## config.mk

```make
export PLATFORM = asap7
export DESIGN_NAME = p4_mem_stage_flat
export DESIGN_NICKNAME = d
export VERILOG_FILES = /design/src/rtl/p4_mem_stage_if.sv /design/src/rtl/p4_mem_stage.sv /design/src/flat_wrapper.sv
export SDC_FILE = /design/constraint.sdc
export NUM_CORES = 1
export LEC_CHECK = 0
export BUFFER_PORTS_ARGS = -buffer_cell BUFx2_ASAP7_75t_R
export CAP_MARGIN = 20
export CORE_AREA = 1 1 15.9 16.1
export CORNER = TC
export DETAILED_ROUTE_END_ITERATION = 8
export DIE_AREA = 0 0 16.9 17.1
export PLACE_DENSITY = 0.82
export SYNTH_ARGS = -nofsm -noshare
export SYNTH_HDL_FRONTEND = slang
export SYNTH_SLANG_ARGS = --single-unit
```

## constraint.sdc

```tcl
# times in ps, capacitances in fF
create_clock -name i_clk -period 340 [get_ports i_clk]
set_input_delay 68 -clock i_clk [delete_from_list [all_inputs] [get_ports i_clk]]
set_output_delay 68 -clock i_clk [all_outputs]
set_load 10 [all_outputs]
```

## src/rtl/p4_mem_stage_if.sv

```systemverilog
// -----------------------------------------------------------------------------
// p4_mem_stage_if
// Data-memory bus between the P4 memory stage (master) and data memory (slave).
// The request phase uses req/gnt. Load data comes back later on rvalid/rdata.
//   req    : request valid (master -> slave)
//   gnt    : request accepted this cycle (slave -> master)
//   we     : 1 = store, 0 = load
//   addr   : word-aligned byte address
//   be     : byte enables
//   wdata  : lane-shifted store data
//   rvalid : load data valid (slave -> master)
//   rdata  : load data word (slave -> master)
// -----------------------------------------------------------------------------
interface p4_mem_stage_if;
  logic        req;
  logic        gnt;
  logic        we;
  logic [31:0] addr;
  logic [3:0]  be;
  logic [31:0] wdata;
  logic        rvalid;
  logic [31:0] rdata;

  modport master (output req, we, addr, be, wdata, input gnt, rvalid, rdata);
  modport slave  (input req, we, addr, be, wdata, output gnt, rvalid, rdata);
endinterface

```

## src/rtl/p4_mem_stage.sv

```systemverilog
// -----------------------------------------------------------------------------
// p4_mem_stage
// P4 memory-access stage of the 5-stage RV32I pipeline. Non-memory results pass
// straight through. Loads and stores go out on the dmem bus. The stage stalls
// upstream while a transaction is outstanding and sends bubbles downstream.
//
// Optional macro P4_MISALIGN_TRAP_EN: when defined, a misaligned access makes
// no bus request. It retires in one cycle with o_misalign=1 and o_reg_wr=0.
// When undefined, o_misalign is 0 and the low address bits that do not apply
// to the access size are ignored.
//
// Ports:
//   i_clk, i_rst_n      clock, asynchronous active-low reset
//   i_valid .. i_insn   P3 result: ALU result or address, store data, funct3,
//                       mem rd/wr, reg write enable, rd, instruction word
//   o_stall             hold P3 and earlier stages this cycle
//   dmem                data-memory bus (master side)
//   o_valid .. o_insn   fields loaded into the P4/P5 pipeline register
//   o_misalign          misaligned-access flag
// -----------------------------------------------------------------------------
module p4_mem_stage #(
  parameter logic [31:0] NOP_INSN = 32'h00000013
) (
  input  logic                  i_clk,
  input  logic                  i_rst_n,
  input  logic                  i_valid,
  input  logic [31:0]           i_alu_result,
  input  logic [31:0]           i_store_data,
  input  logic [2:0]            i_funct3,
  input  logic                  i_mem_rd,
  input  logic                  i_mem_wr,
  input  logic                  i_reg_wr,
  input  logic [4:0]            i_rd,
  input  logic [31:0]           i_insn,
  output logic                  o_stall,
  p4_mem_stage_if.master        dmem,
  output logic                  o_valid,
  output logic                  o_reg_wr,
  output logic [4:0]            o_rd,
  output logic [31:0]           o_reg_wr_data,
  output logic [31:0]           o_insn,
  output logic                  o_misalign
);

  typedef enum logic [1:0] {IDLE, REQ, RSP} state_t;
  typedef enum logic [1:0] {SZ_BYTE, SZ_HALF, SZ_WORD} size_t;

  // Stores use only 000/001 as sub-word sizes. Loads also have the unsigned
  // forms 100/101. Every other code is treated as a word.
  function automatic size_t acc_size(input logic [2:0] f3, input logic we);
    size_t sz;
    sz = SZ_WORD;
    if (we) begin
      if (f3 == 3'b000)      sz = SZ_BYTE;
      else if (f3 == 3'b001) sz = SZ_HALF;
    end else begin
      if (f3[1:0] == 2'b00 && !(f3 == 3'b000 || f3 == 3'b100)) sz = SZ_WORD;
      else if (f3 == 3'b000 || f3 == 3'b100) sz = SZ_BYTE;
      else if (f3 == 3'b001 || f3 == 3'b101) sz = SZ_HALF;
    end
    return sz;
  endfunction

  function automatic logic [31:0] load_ext(input logic [31:0] rdata,
                                           input logic [2:0] f3,
                                           input logic [1:0] off);
    logic [7:0]  byte_sel;
    logic [15:0] half_sel;
    logic [31:0] res;
    case (off)
      2'd0:    byte_sel = rdata[7:0];
      2'd1:    byte_sel = rdata[15:8];
      2'd2:    byte_sel = rdata[23:16];
      default: byte_sel = rdata[31:24];
    endcase
    // Halfword lane is picked by addr[1] alone, so addr[0] is ignored here.
    half_sel = off[1] ? rdata[31:16] : rdata[15:0];
    case (f3)
      3'b000:  res = {{24{byte_sel[7]}}, byte_sel};
      3'b100:  res = {24'h0, byte_sel};
      3'b001:  res = {{16{half_sel[15]}}, half_sel};
      3'b101:  res = {16'h0, half_sel};
      default: res = rdata;
    endcase
    return res;
  endfunction

  state_t      state, state_nxt;
  logic [31:0] lat_addr, lat_wdata, lat_insn;
  logic [3:0]  lat_be;
  logic        lat_we, lat_reg_wr;
  logic [2:0]  lat_funct3;
  logic [4:0]  lat_rd;

  // Bus fields derived directly from the P3 inputs (used in IDLE and latched)
  logic        is_mem, is_store, in_misalign, trap, latch_en;
  size_t       in_size;
  logic [1:0]  in_off;
  logic [3:0]  in_be;
  logic [31:0] in_wdata;

  always_comb begin
    is_mem   = i_mem_rd | i_mem_wr;
    is_store = i_mem_wr;
    in_off   = i_alu_result[1:0];
    in_size  = acc_size(i_funct3, is_store);
    case (in_size)
      SZ_BYTE: begin
        in_be    = 4'b0001 << in_off;
        in_wdata = {4{i_store_data[7:0]}};
      end
      SZ_HALF: begin
        in_be    = 4'b0011 << {in_off[1], 1'b0};
        in_wdata = {2{i_store_data[15:0]}};
      end
      default: begin
        in_be    = 4'hF;
        in_wdata = i_store_data;
      end
    endcase
    in_misalign = ((in_size == SZ_HALF) && in_off[0]) ||
                  ((in_size == SZ_WORD) && (in_off != 2'b00));
  end

`ifdef P4_MISALIGN_TRAP_EN
  assign trap = i_valid && is_mem && in_misalign;
`else
  assign trap = 1'b0;
`endif

  // NOTE: each always_comb output gets a default first, so no path leaves a
  // signal unassigned and no latch is inferred.
  always_comb begin
    state_nxt     = state;
    latch_en      = 1'b0;
    o_stall       = 1'b0;
    o_valid       = 1'b0;
    o_reg_wr      = 1'b0;
    o_rd          = 5'd0;
    o_reg_wr_data = 32'h0;
    o_insn        = NOP_INSN;
    o_misalign    = 1'b0;
    dmem.req      = 1'b0;
    dmem.we       = lat_we;
    dmem.addr     = {lat_addr[31:2], 2'b00};
    dmem.be       = lat_be;
    dmem.wdata    = lat_wdata;

    case (state)
      IDLE: begin
        dmem.we    = is_store;
        dmem.addr  = {i_alu_result[31:2], 2'b00};
        dmem.be    = in_be;
        dmem.wdata = in_wdata;
        if (i_valid && (!is_mem || trap)) begin
          o_valid       = 1'b1;
          o_reg_wr      = i_reg_wr && !trap;
          o_rd          = i_rd;
          o_reg_wr_data = i_alu_result;
          o_insn        = i_insn;
          o_misalign    = trap;
        end else if (i_valid) begin
          dmem.req = 1'b1;
          if (dmem.gnt && is_store) begin
            o_valid       = 1'b1;
            o_reg_wr      = i_reg_wr;
            o_rd          = i_rd;
            o_reg_wr_data = i_alu_result;
            o_insn        = i_insn;
          end else begin
            latch_en  = 1'b1;
            o_stall   = 1'b1;
            state_nxt = dmem.gnt ? RSP : REQ;
          end
        end
      end
      REQ: begin
        dmem.req = 1'b1;
        o_stall  = 1'b1;
        if (dmem.gnt) begin
          if (lat_we) begin
            o_stall       = 1'b0;
            o_valid       = 1'b1;
            o_reg_wr      = lat_reg_wr;
            o_rd          = lat_rd;
            o_reg_wr_data = lat_addr;
            o_insn        = lat_insn;
            state_nxt     = IDLE;
          end else begin
            state_nxt = RSP;
          end
        end
      end
      RSP: begin
        o_stall = 1'b1;
        if (dmem.rvalid) begin
          o_stall       = 1'b0;
          o_valid       = 1'b1;
          o_reg_wr      = lat_reg_wr;
          o_rd          = lat_rd;
          o_reg_wr_data = load_ext(dmem.rdata, lat_funct3, lat_addr[1:0]);
          o_insn        = lat_insn;
          state_nxt     = IDLE;
        end
      end
      default: state_nxt = IDLE;
    endcase
  end

  // NOTE: sequential state uses non-blocking assignments, so every register
  // samples values from before the clock edge.
  always_ff @(posedge i_clk or negedge i_rst_n) begin
    if (!i_rst_n) begin
      state      <= IDLE;
      lat_addr   <= 32'h0;
      lat_wdata  <= 32'h0;
      lat_be     <= 4'h0;
      lat_we     <= 1'b0;
      lat_funct3 <= 3'h0;
      lat_reg_wr <= 1'b0;
      lat_rd     <= 5'd0;
      lat_insn   <= NOP_INSN;
    end else begin
      state <= state_nxt;
      if (latch_en) begin
        lat_addr   <= i_alu_result;
        lat_wdata  <= in_wdata;
        lat_be     <= in_be;
        lat_we     <= is_store;
        lat_funct3 <= i_funct3;
        lat_reg_wr <= i_reg_wr;
        lat_rd     <= i_rd;
        lat_insn   <= i_insn;
      end
    end
  end

endmodule

```

## src/flat_wrapper.sv

```systemverilog
// flat-port wrapper written by rule: the top's interface ports become plain ports
module p4_mem_stage_flat 
#(
  parameter logic [31:0] NOP_INSN = 32'h00000013
)
  (i_clk, i_rst_n, i_valid, i_alu_result, i_store_data, i_funct3, i_mem_rd, i_mem_wr, i_reg_wr, i_rd, i_insn, o_stall, o_valid, o_reg_wr, o_rd, o_reg_wr_data, o_insn, o_misalign, dmem_req, dmem_we, dmem_addr, dmem_be, dmem_wdata, dmem_gnt, dmem_rvalid, dmem_rdata);
  p4_mem_stage_if dmem_i ();
  input  logic i_clk;
  input  logic i_rst_n;
  input  logic i_valid;
  input  logic [31:0] i_alu_result;
  input  logic [31:0] i_store_data;
  input  logic [2:0] i_funct3;
  input  logic i_mem_rd;
  input  logic i_mem_wr;
  input  logic i_reg_wr;
  input  logic [4:0] i_rd;
  input  logic [31:0] i_insn;
  output logic o_stall;
  output logic o_valid;
  output logic o_reg_wr;
  output logic [4:0] o_rd;
  output logic [31:0] o_reg_wr_data;
  output logic [31:0] o_insn;
  output logic o_misalign;
  output wire logic [$bits(dmem_i.req)-1:0] dmem_req;
  output wire logic [$bits(dmem_i.we)-1:0] dmem_we;
  output wire logic [$bits(dmem_i.addr)-1:0] dmem_addr;
  output wire logic [$bits(dmem_i.be)-1:0] dmem_be;
  output wire logic [$bits(dmem_i.wdata)-1:0] dmem_wdata;
  input wire logic [$bits(dmem_i.gnt)-1:0] dmem_gnt;
  input wire logic [$bits(dmem_i.rvalid)-1:0] dmem_rvalid;
  input wire logic [$bits(dmem_i.rdata)-1:0] dmem_rdata;
  assign dmem_req = dmem_i.req;
  assign dmem_we = dmem_i.we;
  assign dmem_addr = dmem_i.addr;
  assign dmem_be = dmem_i.be;
  assign dmem_wdata = dmem_i.wdata;
  assign dmem_i.gnt = dmem_gnt;
  assign dmem_i.rvalid = dmem_rvalid;
  assign dmem_i.rdata = dmem_rdata;
  p4_mem_stage #(.NOP_INSN(NOP_INSN)) u_core (.i_clk(i_clk), .i_rst_n(i_rst_n), .i_valid(i_valid), .i_alu_result(i_alu_result), .i_store_data(i_store_data), .i_funct3(i_funct3), .i_mem_rd(i_mem_rd), .i_mem_wr(i_mem_wr), .i_reg_wr(i_reg_wr), .i_rd(i_rd), .i_insn(i_insn), .o_stall(o_stall), .dmem(dmem_i), .o_valid(o_valid), .o_reg_wr(o_reg_wr), .o_rd(o_rd), .o_reg_wr_data(o_reg_wr_data), .o_insn(o_insn), .o_misalign(o_misalign));
endmodule
```

# After elaboration in Yosys (flattened, before gate mapping)
# Cells that the tools add are included.
# totals
out_inout_bits	143
mem_bits_rw	0
romBits	0
input_bits	144
word_cells	111
mem_count	0
latch_bits	0
ff_bits	112
# classes
bitwise	1
reduce_logical	14
div	0
add_sub_neg	0
shifts	2
n_eq_ne	16
n_mux	69
n_mul	0
magnitude_cmp	0
# op_table
op	n
32-bit two-way mux	14
32-bit case mux with 3 select lines	2
32-bit case mux with 4 select lines	1
32-bit case mux with 2 select lines	1
5-bit two-way mux	6
2-bit two-way mux	13
8-bit case mux with 3 select lines	1
1-bit two-way mux	22
16-bit two-way mux	1
5-bit case mux with 3 select lines	1
3-bit == test, second input constant	4
2-bit != test, second input constant	5
1-bit case mux with 3 select lines	3
2-bit zero test	4
4-bit case mux with 2 select lines	1
2-bit by 1-bit == test with 1-bit output, second input constant	3
3-bit by 1-bit == test with 1-bit output, second input constant	2
3-bit zero test	2
2-bit case mux with 3 select lines	1
5-bit AND reduction	1
2-bit == test, second input constant	2
4-bit two-way mux	1
1-bit by 2-bit << shifter with 4-bit output, first input constant	1
2-bit by 2-bit << shifter with 4-bit output, first input constant	1
5 further kinds	9

# Longest topological paths before layout
# Gate-level depths: netlist (run 1).
# logic_depth
ltp_word	9
mapped_depth	7
ltp_nobuf	5

# Worst setup path before layout (run 1)
# OpenSTA, ideal clock, no wires.
# synth_path
path_type	register to output
startpoint	register u_core.state[1]
endpoint	output port o_insn[10]
path_stages_with_launch	7
setup_slack_ps	-7.3
arrival_time_ps	279.3
n_path_buf	3
path_cell_list	DFFASRHQNx1 BUFx3 AND4x1 OR2x2 BUFx2 BUFx3 AO22x1
# synth_between
elab_chain_cells	2
elab_cells_between_ends	4
# synth_lines
element	line_no	text
from (decl)	p4_mem_stage.sv:88	state_t state, state_nxt;
from (signal assigned)	p4_mem_stage.sv:224	state <= state_nxt;
2-bit == test, or another cell as far along	p4_mem_stage.sv:149	case (state)
32-bit case mux with 3 select lines *	p4_mem_stage.sv:149	
to (decl)	flat_wrapper.sv:24	output logic [31:0] o_insn;
# Every way passes the cells marked *; elsewhere a longest branch is shown, timed or not.

# Worst setup path after layout (run 1)
# layout_path
startpoint	register u_core.lat_addr[1]
endpoint	output port o_reg_wr_data[11]
# layout_between
elab_chain_cells	5
elab_cells_between_ends	8
# layout_lines
element	line_no	text
from (decl)	p4_mem_stage.sv:89	logic [31:0] lat_addr, lat_wdata, lat_insn;
from (signal assigned)	p4_mem_stage.sv:226	lat_addr <= i_alu_result;
2-bit == test, or another cell as far along	p4_mem_stage.sv:70	case (off)
8-bit case mux with 3 select lines	p4_mem_stage.sv:70	
32-bit case mux with 4 select lines *	p4_mem_stage.sv:78	case (f3)
32-bit two-way mux *	p4_mem_stage.sv:196	if (dmem.rvalid) begin
32-bit case mux with 3 select lines *	p4_mem_stage.sv:149	
to (decl)	flat_wrapper.sv:23	output logic [31:0] o_reg_wr_data;
# Marks and branches as above.

==> metrics.md, run 1 <==
| Metric | Value |
|---|---|
| Status | `complete, but fails checks` |
| Failing checks | `negative setup slack` |
| DR vias | `11230` |
| NumNets Final | `1510` |
| Reg area | `42.46 um^2` |
| Final Max Slew Viols | `0` |
| Final period util | `128.3%` |
| CTS sink cnt | `112` |
| Site Rows | `55` |
| Max_cap viols | `0` |
| Warnings, synthesis | `1` |
| CTS Buf Count | `9` |
| Initial Util | `52.19%` |
| Max clock buf depth | `2` |
| Die Area | `289.0 um^2` |
| Final WS setup | `-96.11 ps` |
| FILL cells | `933` |
| Synth cell types | `35` |
| Final min period | `436.1 ps` |
| Core Region | `220.5 um^2` |
| CP max stage cell | `DFFASRHQNx1` |
| Routed Antenna Nets | `0` |
| Final-report hold violation count | `0` |
| Final Setup Violations | `159` |
| Critical Path Start Type | `flop` |
| Total Routed Length | `3789 um` |
| Critical-path maximum fanout | `8` |
| Mapped Area | `115.1 um^2` |
| Boundary pin count | `287` |
| Wire per inst | `2.558 um` |
| Syn_area_per_cell | `0.1293 um^2` |
| Global-route usage over all layers | `14.94%` |
| Wl on M2 | `1138 um` |
| CP required | `272 ps` |
| Synthesized flop and latch total | `112` |
| HPWL after detailed placement | `2422 um` |
| Syn Inst Count | `890` |
| # H-tree levels | `3` |
| Remaining DRCs | `0` |
| Sequential fraction of the synthesis area | `36.89%` |
| Clock slew at reported path FFs | `35 ps` |
| CP arrival | `368 ps` |
| Relative slew slack | `38.52%` |
| Vias in the first global route | `9983` |
| Hold_ws | `7.929 ps` |
| CTS tree | `built` |
| 1st-iter DRT viols | `367` |
| Die span in x | `16.90 um` |
| Grt total ovfl | `0` |
| Multi-input gate area | `66.15 um^2` |
| Share of cells above drive strength 1 | `55.00%` |
| HP Class | `in -> async` |
| Max incr delay on CP | `71 ps` |
| Worst path bufs/invs | `2` |
| Total power | `2.515 mW` |
| Worst clock skew | `5.507 ps` |
| Pwr Density | `14370 nW/um^2` |
| Placer Congestion | `0.6219` |
| Hold_buf cts | `0` |
| Leakage | `174.1 nW` |
| Dpl ws | `-37.86 ps` |
| I/O Buffers | `283` |
| DR WL M3 | `1816 um` |
| Measured slew at the worst slew-check pin | `196.7 ps` |
| Largest net degree at the start of global routing | `52` |
| Worst path cell trace | `BUFx3 > AND2x4 > AO211x2 > OA211x2 > AO221x1 > AO222x2 > BUFx6f` |
| First-pass detailed-route iteration total | `4` |
| M4 wire len | `613 um` |
| Peak supply drop | `4.825 mV` |
| Kind of critical path | `reg -> out` |
| Insertion delay to the later sink of the worst-skew pair | `70 ps` |
| Critical Path Sink Type | `output port` |
| Fmax | `2293 MHz` |
| Antenna diode count | `0` |
| First-pass GRT wire length | `5498 um` |
| RSZ-0062 raised after global routing | `yes` |
| CTS root buffer | `BUFx4` |
| Die height | `17.10 um` |
| Synth-to-layout area growth | `52.12%` |
| CP delay by family, top | `compound AO/OA/AOI/OAI gates` |
| Setup TNS | `-8225 ps` |
| Via density | `7.584` |
==> what timing repair did <==
item / 4_1_cts / 5_1_grt
hold endpoints to repair: 0 / 0
setup buffers: 31 / 12
cloned: 21 / 8
resized for setup: 581 / 57
pin swaps: 30 / 21
endpoints found under the setup margin: 183 / 223
==> worst register-to-register path, delay by kind of cell, from the launching register on <==
kind,cells,stage delay [ps]
and+or+nand+nor,3,73
buffers and inverters,7,164
AOI/OAI and AO/OA,1,24
DFF,1,71
==> cell families (layout without fill, tap and decap cells) <==
kind of cell / count (synthesis) / count (layout) / synth area share (%)
DFF: 112 / 112 / 36.89
and+or+nand+nor: 277 / 281 / 22.31
buffers and inverters: 157 / 521 / 8.742
other: 2 / 115 / 0.07602
AOI/OAI and AO/OA: 341 / 341 / 31.84
xor gates and xnor gates: 1 / 1 / 0.1394
==> Yosys cell counts <==
library cell / n / share of area (%)
AO22x1: 43 / 4.9
AO211x2: 1 / 0.20
AO222x2: 31 / 4.7
AOI21x1: 5 / 0.51
XOR2x2: 1 / 0.14
BUFx12f: 1 / 0.23
DFFASRHQNx1: 112 / 37
NOR2x1: 32 / 2.4
AND4x2: 1 / 0.10
BUFx4f: 1 / 0.10
INVx1: 81 / 3.1
BUFx3: 16 / 1.2
TIEHIx1: 1 / 0.038
OAI21x1: 2 / 0.20
AO21x1: 180 / 14
AND3x4: 1 / 0.18
AND3x1: 44 / 3.3
BUFx2: 51 / 3.2
NAND2x2: 1 / 0.13
AND4x1: 1 / 0.089
AO21x2: 1 / 0.089
OR4x1: 2 / 0.18
NOR3x2: 1 / 0.25
AO221x1: 10 / 1.3
TIELOx1: 1 / 0.038
AND2x4: 2 / 0.25
OA21x2: 49 / 4.3
OA211x2: 16 / 1.6
OR2x6: 10 / 1.5
OR3x1: 8 / 0.61
OR2x2: 10 / 0.76
BUFx6f: 7 / 0.89
AO32x1: 3 / 0.30
NAND2x1: 53 / 4.0
AND2x2: 111 / 8.4
==> layout make-up <==
class                      count  share of cell area (%)
inverter                      81                   2.032
tie                          115                   2.873
sequential                   112                   24.25
multi-input combinational    623                   37.79
tap                          110                   1.832
clock buffer                  11                  0.6829
timing repair buffer         424                   29.95
clock inverter                 5                  0.5913
==> placed cells by master, fill, tap and decap left out, types with 31 or more instances in the layout <==
| cell type | instances |
|---|---|
| AO21x1 | 180 |
| BUFx6f | 169 |
| BUFx2 | 143 |
| DFFASRHQNx1 | 112 |
| TIEHIx1 | 112 |
| AND2x2 | 104 |
| INVx1 | 80 |
| BUFx3 | 62 |
| OA21x2 | 49 |
| AND3x1 | 44 |
| BUFx12f | 39 |
| AO22x2 | 38 |
| NAND2x1 | 34 |
| AO222x2 | 31 |
==> registers in the layout (all words and copies together) (netlist names) <==
register / count
u_core.lat_wdata: 32
u_core.lat_reg_wr: 1
u_core.lat_insn: 32
u_core.lat_rd: 5
u_core.lat_funct3: 3
u_core.state: 2
u_core.lat_addr: 32
u_core.lat_be: 4
u_core.lat_we: 1
==> where the power goes <==
group          switching, mW  total [mW]  internal (mW)
Sequential            0.0824       0.601          0.519
Clock                  0.149       0.225         0.0764
Combinational          0.897        1.69          0.792
==> layer usage <==
metal	global-route usage [%]	part of all wire [%]
M2	32.44	30
M4	5.813	16
M5	6.065	5.8
M7	0	0
M3	29.28	48
M6	0	0
==> through the flow <==
step	util [%]	area (um^2)	std cells
2_1_floorplan	-	120.0	1003
3_3_place_gp	66.08	145.7	1397
3_5_place_dp	66.08	145.7	1397
4_1_cts	77.24	170.3	1464
5_1_grt	79.39	175.1	1481
6_report	79.39	175.1	1481
==> worst paths after layout <==
path	start	to	slack, ps	cells after the start
max	u_core.lat_addr[1]	o_reg_wr_data[11]	-96	7
min	i_rst_n	u_core.lat_wdata[12]	8	1
max reg2reg	u_core.state[1]	u_core.lat_wdata[17]	-6	11
min reg2reg	u_core.lat_be[0]	u_core.lat_be[0]	60	1
max in group asynchronous	i_rst_n	u_core.lat_addr[0]	206	2
min in group i_clk	i_insn[0]	u_core.lat_insn[0]	14	2
No activity file was read; power rests on OpenSTA's default activity.
==> run 2: changes to the inputs <==
--- a/config.mk
+++ b/config.mk
@@ -11,7 +11,8 @@
 export CORNER = TC
 export DETAILED_ROUTE_END_ITERATION = 8
 export DIE_AREA = 0 0 16.9 17.1
-export PLACE_DENSITY = 0.82
+export PLACE_DENSITY = 0.8
+export SETUP_SLACK_MARGIN = 10.0
 export SYNTH_ARGS = -nofsm -noshare
 export SYNTH_HDL_FRONTEND = slang
 export SYNTH_SLANG_ARGS = --single-unit
==> run 2 against run 1 <==
- the run still ends with negative setup slack unresolved
- clock skew is 0.096 ps lower
- flip-flop and latch count stayed put
- hold slack worse by 5.2 ps
- critical endpoint is now o_reg_wr_data[15]
==> metrics.md, run 2 (synthesized netlist as in run 1, its figures left out) <==
| Metric | Value |
|---|---|
| Status | `complete, but fails checks` |
| Failing checks | `negative setup slack` |
| Critical Path Sink Type | `output port` |
| Core Region | `220.5 um^2 (unchanged)` |
| First-pass detailed-route iteration total | `6 (+2)` |
| Antenna diode count | `0 (unchanged)` |
| Setup TNS | `-9859 ps (-1634 ps)` |
| Share of cells above drive strength 1 | `55.25% (+0.25 points)` |
| Biggest regs | `u_core.lat_addr: 32 flops, u_core.lat_insn: 32 flops, u_core.lat_wdata: 32 flops` |
| Post-route insts no fill | `1473 (-0.54%)` |
| Placer Congestion | `0.6162 (-0.92%)` |
| Kind of critical path | `reg -> out` |
| Final period util | `127.9% (-0.36 points)` |
| I/O Buffers | `283 (unchanged)` |
| CTS tree | `built` |
| Measured slew at the worst slew-check pin | `143.7 ps (-53.09 ps)` |
| CTS Buf Count | `9 (unchanged)` |
| CTS root buffer | `BUFx4` |
| Max clock buf depth | `2 (unchanged)` |
| Cells after DPL | `1386 (-0.79%)` |
| Dpl ws | `-27.43 ps (+10.43 ps)` |
| Routed Antenna Nets | `0 (unchanged)` |
| Most frequent cells in the layout | `AO21x1, BUFx6f, BUFx2` |
| Grt total ovfl | `0 (unchanged)` |
| Boundary pin count | `287 (unchanged)` |
| RSZ-0062 raised after global routing | `yes` |
| Total Routed Length | `3770 um (-0.50%)` |
| Peak supply drop | `4.589 mV (-4.9%)` |
| Synth-to-layout area growth | `50.91%` |
| Die height | `17.10 um (unchanged)` |
| Wire per inst | `2.559 um (about the same)` |
| CP delay by family, top | `compound AO/OA/AOI/OAI gates` |
| CP max stage cell | `DFFASRHQNx1` |
| Leakage | `171.1 nW (-1.7%)` |
| CP arrival | `367 ps (about the same)` |
| Most common cell after layout, fill and taps aside | `AO21x1` |
| Largest net degree at the start of global routing | `126 (+140%)` |
| Final Setup Violations | `205 (+29%)` |
| HP Class | `in -> async` |
| Via density | `7.587 (about the same)` |
| Critical-path maximum fanout | `8 (unchanged)` |
| R2R Setup Slk | `-36 ps (-29 ps)` |
| Worst path bufs/invs | `2 (unchanged)` |
| Remaining DRCs | `0 (unchanged)` |
| Pwr Density | `14320 nW/um^2 (-0.36%)` |
| Global-route usage over all layers | `14.74% (-0.20 points)` |
| Site Rows | `55 (unchanged)` |
| Cell count of the worst reg-to-reg path | `11 (unchanged)` |
| Hold_ws | `2.752 ps (-5.177 ps)` |
| Worst clock skew | `5.411 ps (-0.09608 ps)` |
| DR vias | `11180 (-0.51%)` |
| 1st-iter DRT viols | `318 (-13%)` |
| Relative slew slack | `55.11% (+17 points)` |
| Final Max Slew Viols | `0 (unchanged)` |
| Critical Path Start Type | `flop` |
| Final WS setup | `-94.90 ps (+1.213 ps)` |
| Max_cap viols | `0 (unchanged)` |
| # H-tree levels | `3 (unchanged)` |
| Clock slew at reported path FFs | `34 ps (about the same)` |
| Die span in x | `16.90 um (unchanged)` |
| Vias in the first global route | `10010 (+0.30%)` |
| CP required | `272 ps (about the same)` |
| HPWL after detailed placement | `2436 um (+0.61%)` |
| Worst path cell trace | `BUFx3 > AND2x4 > AO21x1 > OA211x2 > AO221x1 > AO222x2 > BUFx6f` |
| NumNets Final | `1502 (-0.53%)` |
| Insertion delay to the later sink of the worst-skew pair | `70 ps (about the same)` |
| Max incr delay on CP | `72 ps (about the same)` |
| Fmax | `2299 MHz (+0.28%)` |
| CTS sink cnt | `112 (unchanged)` |
| R2r startpoint | `u_core.state[1]` |
| Final min period | `434.9 ps (-1.213 ps)` |
| Final-report hold violation count | `0 (unchanged)` |
| Post-layout util | `78.75% (-0.63 points)` |
| First-pass GRT wire length | `5458 um (-0.73%)` |
| FF-to-FF End | `u_core.lat_rd[0]` |
| Initial Util | `52.19% (unchanged)` |
| Die Area | `289.0 um^2 (unchanged)` |
## run 2: power by group
part           switching, mW  total, mW  internal [mW]
Clock                  0.149      0.215         0.0653
Combinational          0.892       1.67          0.780
Sequential            0.0813      0.600          0.518
## run 2: per-stage QoR
step	instance area, um^2	power [mW]
detailed placement	144.8	1.862
global placement	144.8	1.854
global route	173.7	2.540
floorplan	120.5	1.609
CTS	167.6	2.400
finish	173.7	2.486
## run 2: routing by layer
metal	routed length, um	global-route usage [%]
M2	1109	32.78
M3	1855	29.35
M4	600	4.639
M5	204	5.665
M6	0	0
M7	0	0
## run 2: timing repair
item / CTS / global route
setup buffers: 32 / 15
cloned: 22 / 6
resized for setup: 547 / 73
hold buffers: 0 / 0
pin swaps: 24 / 35
endpoints found under the setup margin: 168 / 171
## run 2: cell type report
type                    instances  area, um^2
fillers                       967       46.86
multi-input cells             621       66.38
tie cells                     115       5.030
clock inverters                 6       1.268
well taps                     110       3.208
flip-flops and latches        112       42.46
clock buffers                  10      0.9914
repair buffers                418       50.69
inverters                      81       3.630
## run 2: how the worst max path moves through the flow
stage	start	end	depth (start not counted)
floorplan	u_core.state[1]	o_insn[10]	6
global placement	i_mem_wr	o_insn[1]	8
detailed placement	u_core.lat_addr[1]	o_reg_wr_data[14]	7
CTS	u_core.lat_funct3[0]	o_reg_wr_data[15]	6
global route	u_core.lat_addr[1]	o_reg_wr_data[15]	7
finish	u_core.lat_addr[1]	o_reg_wr_data[15]	7
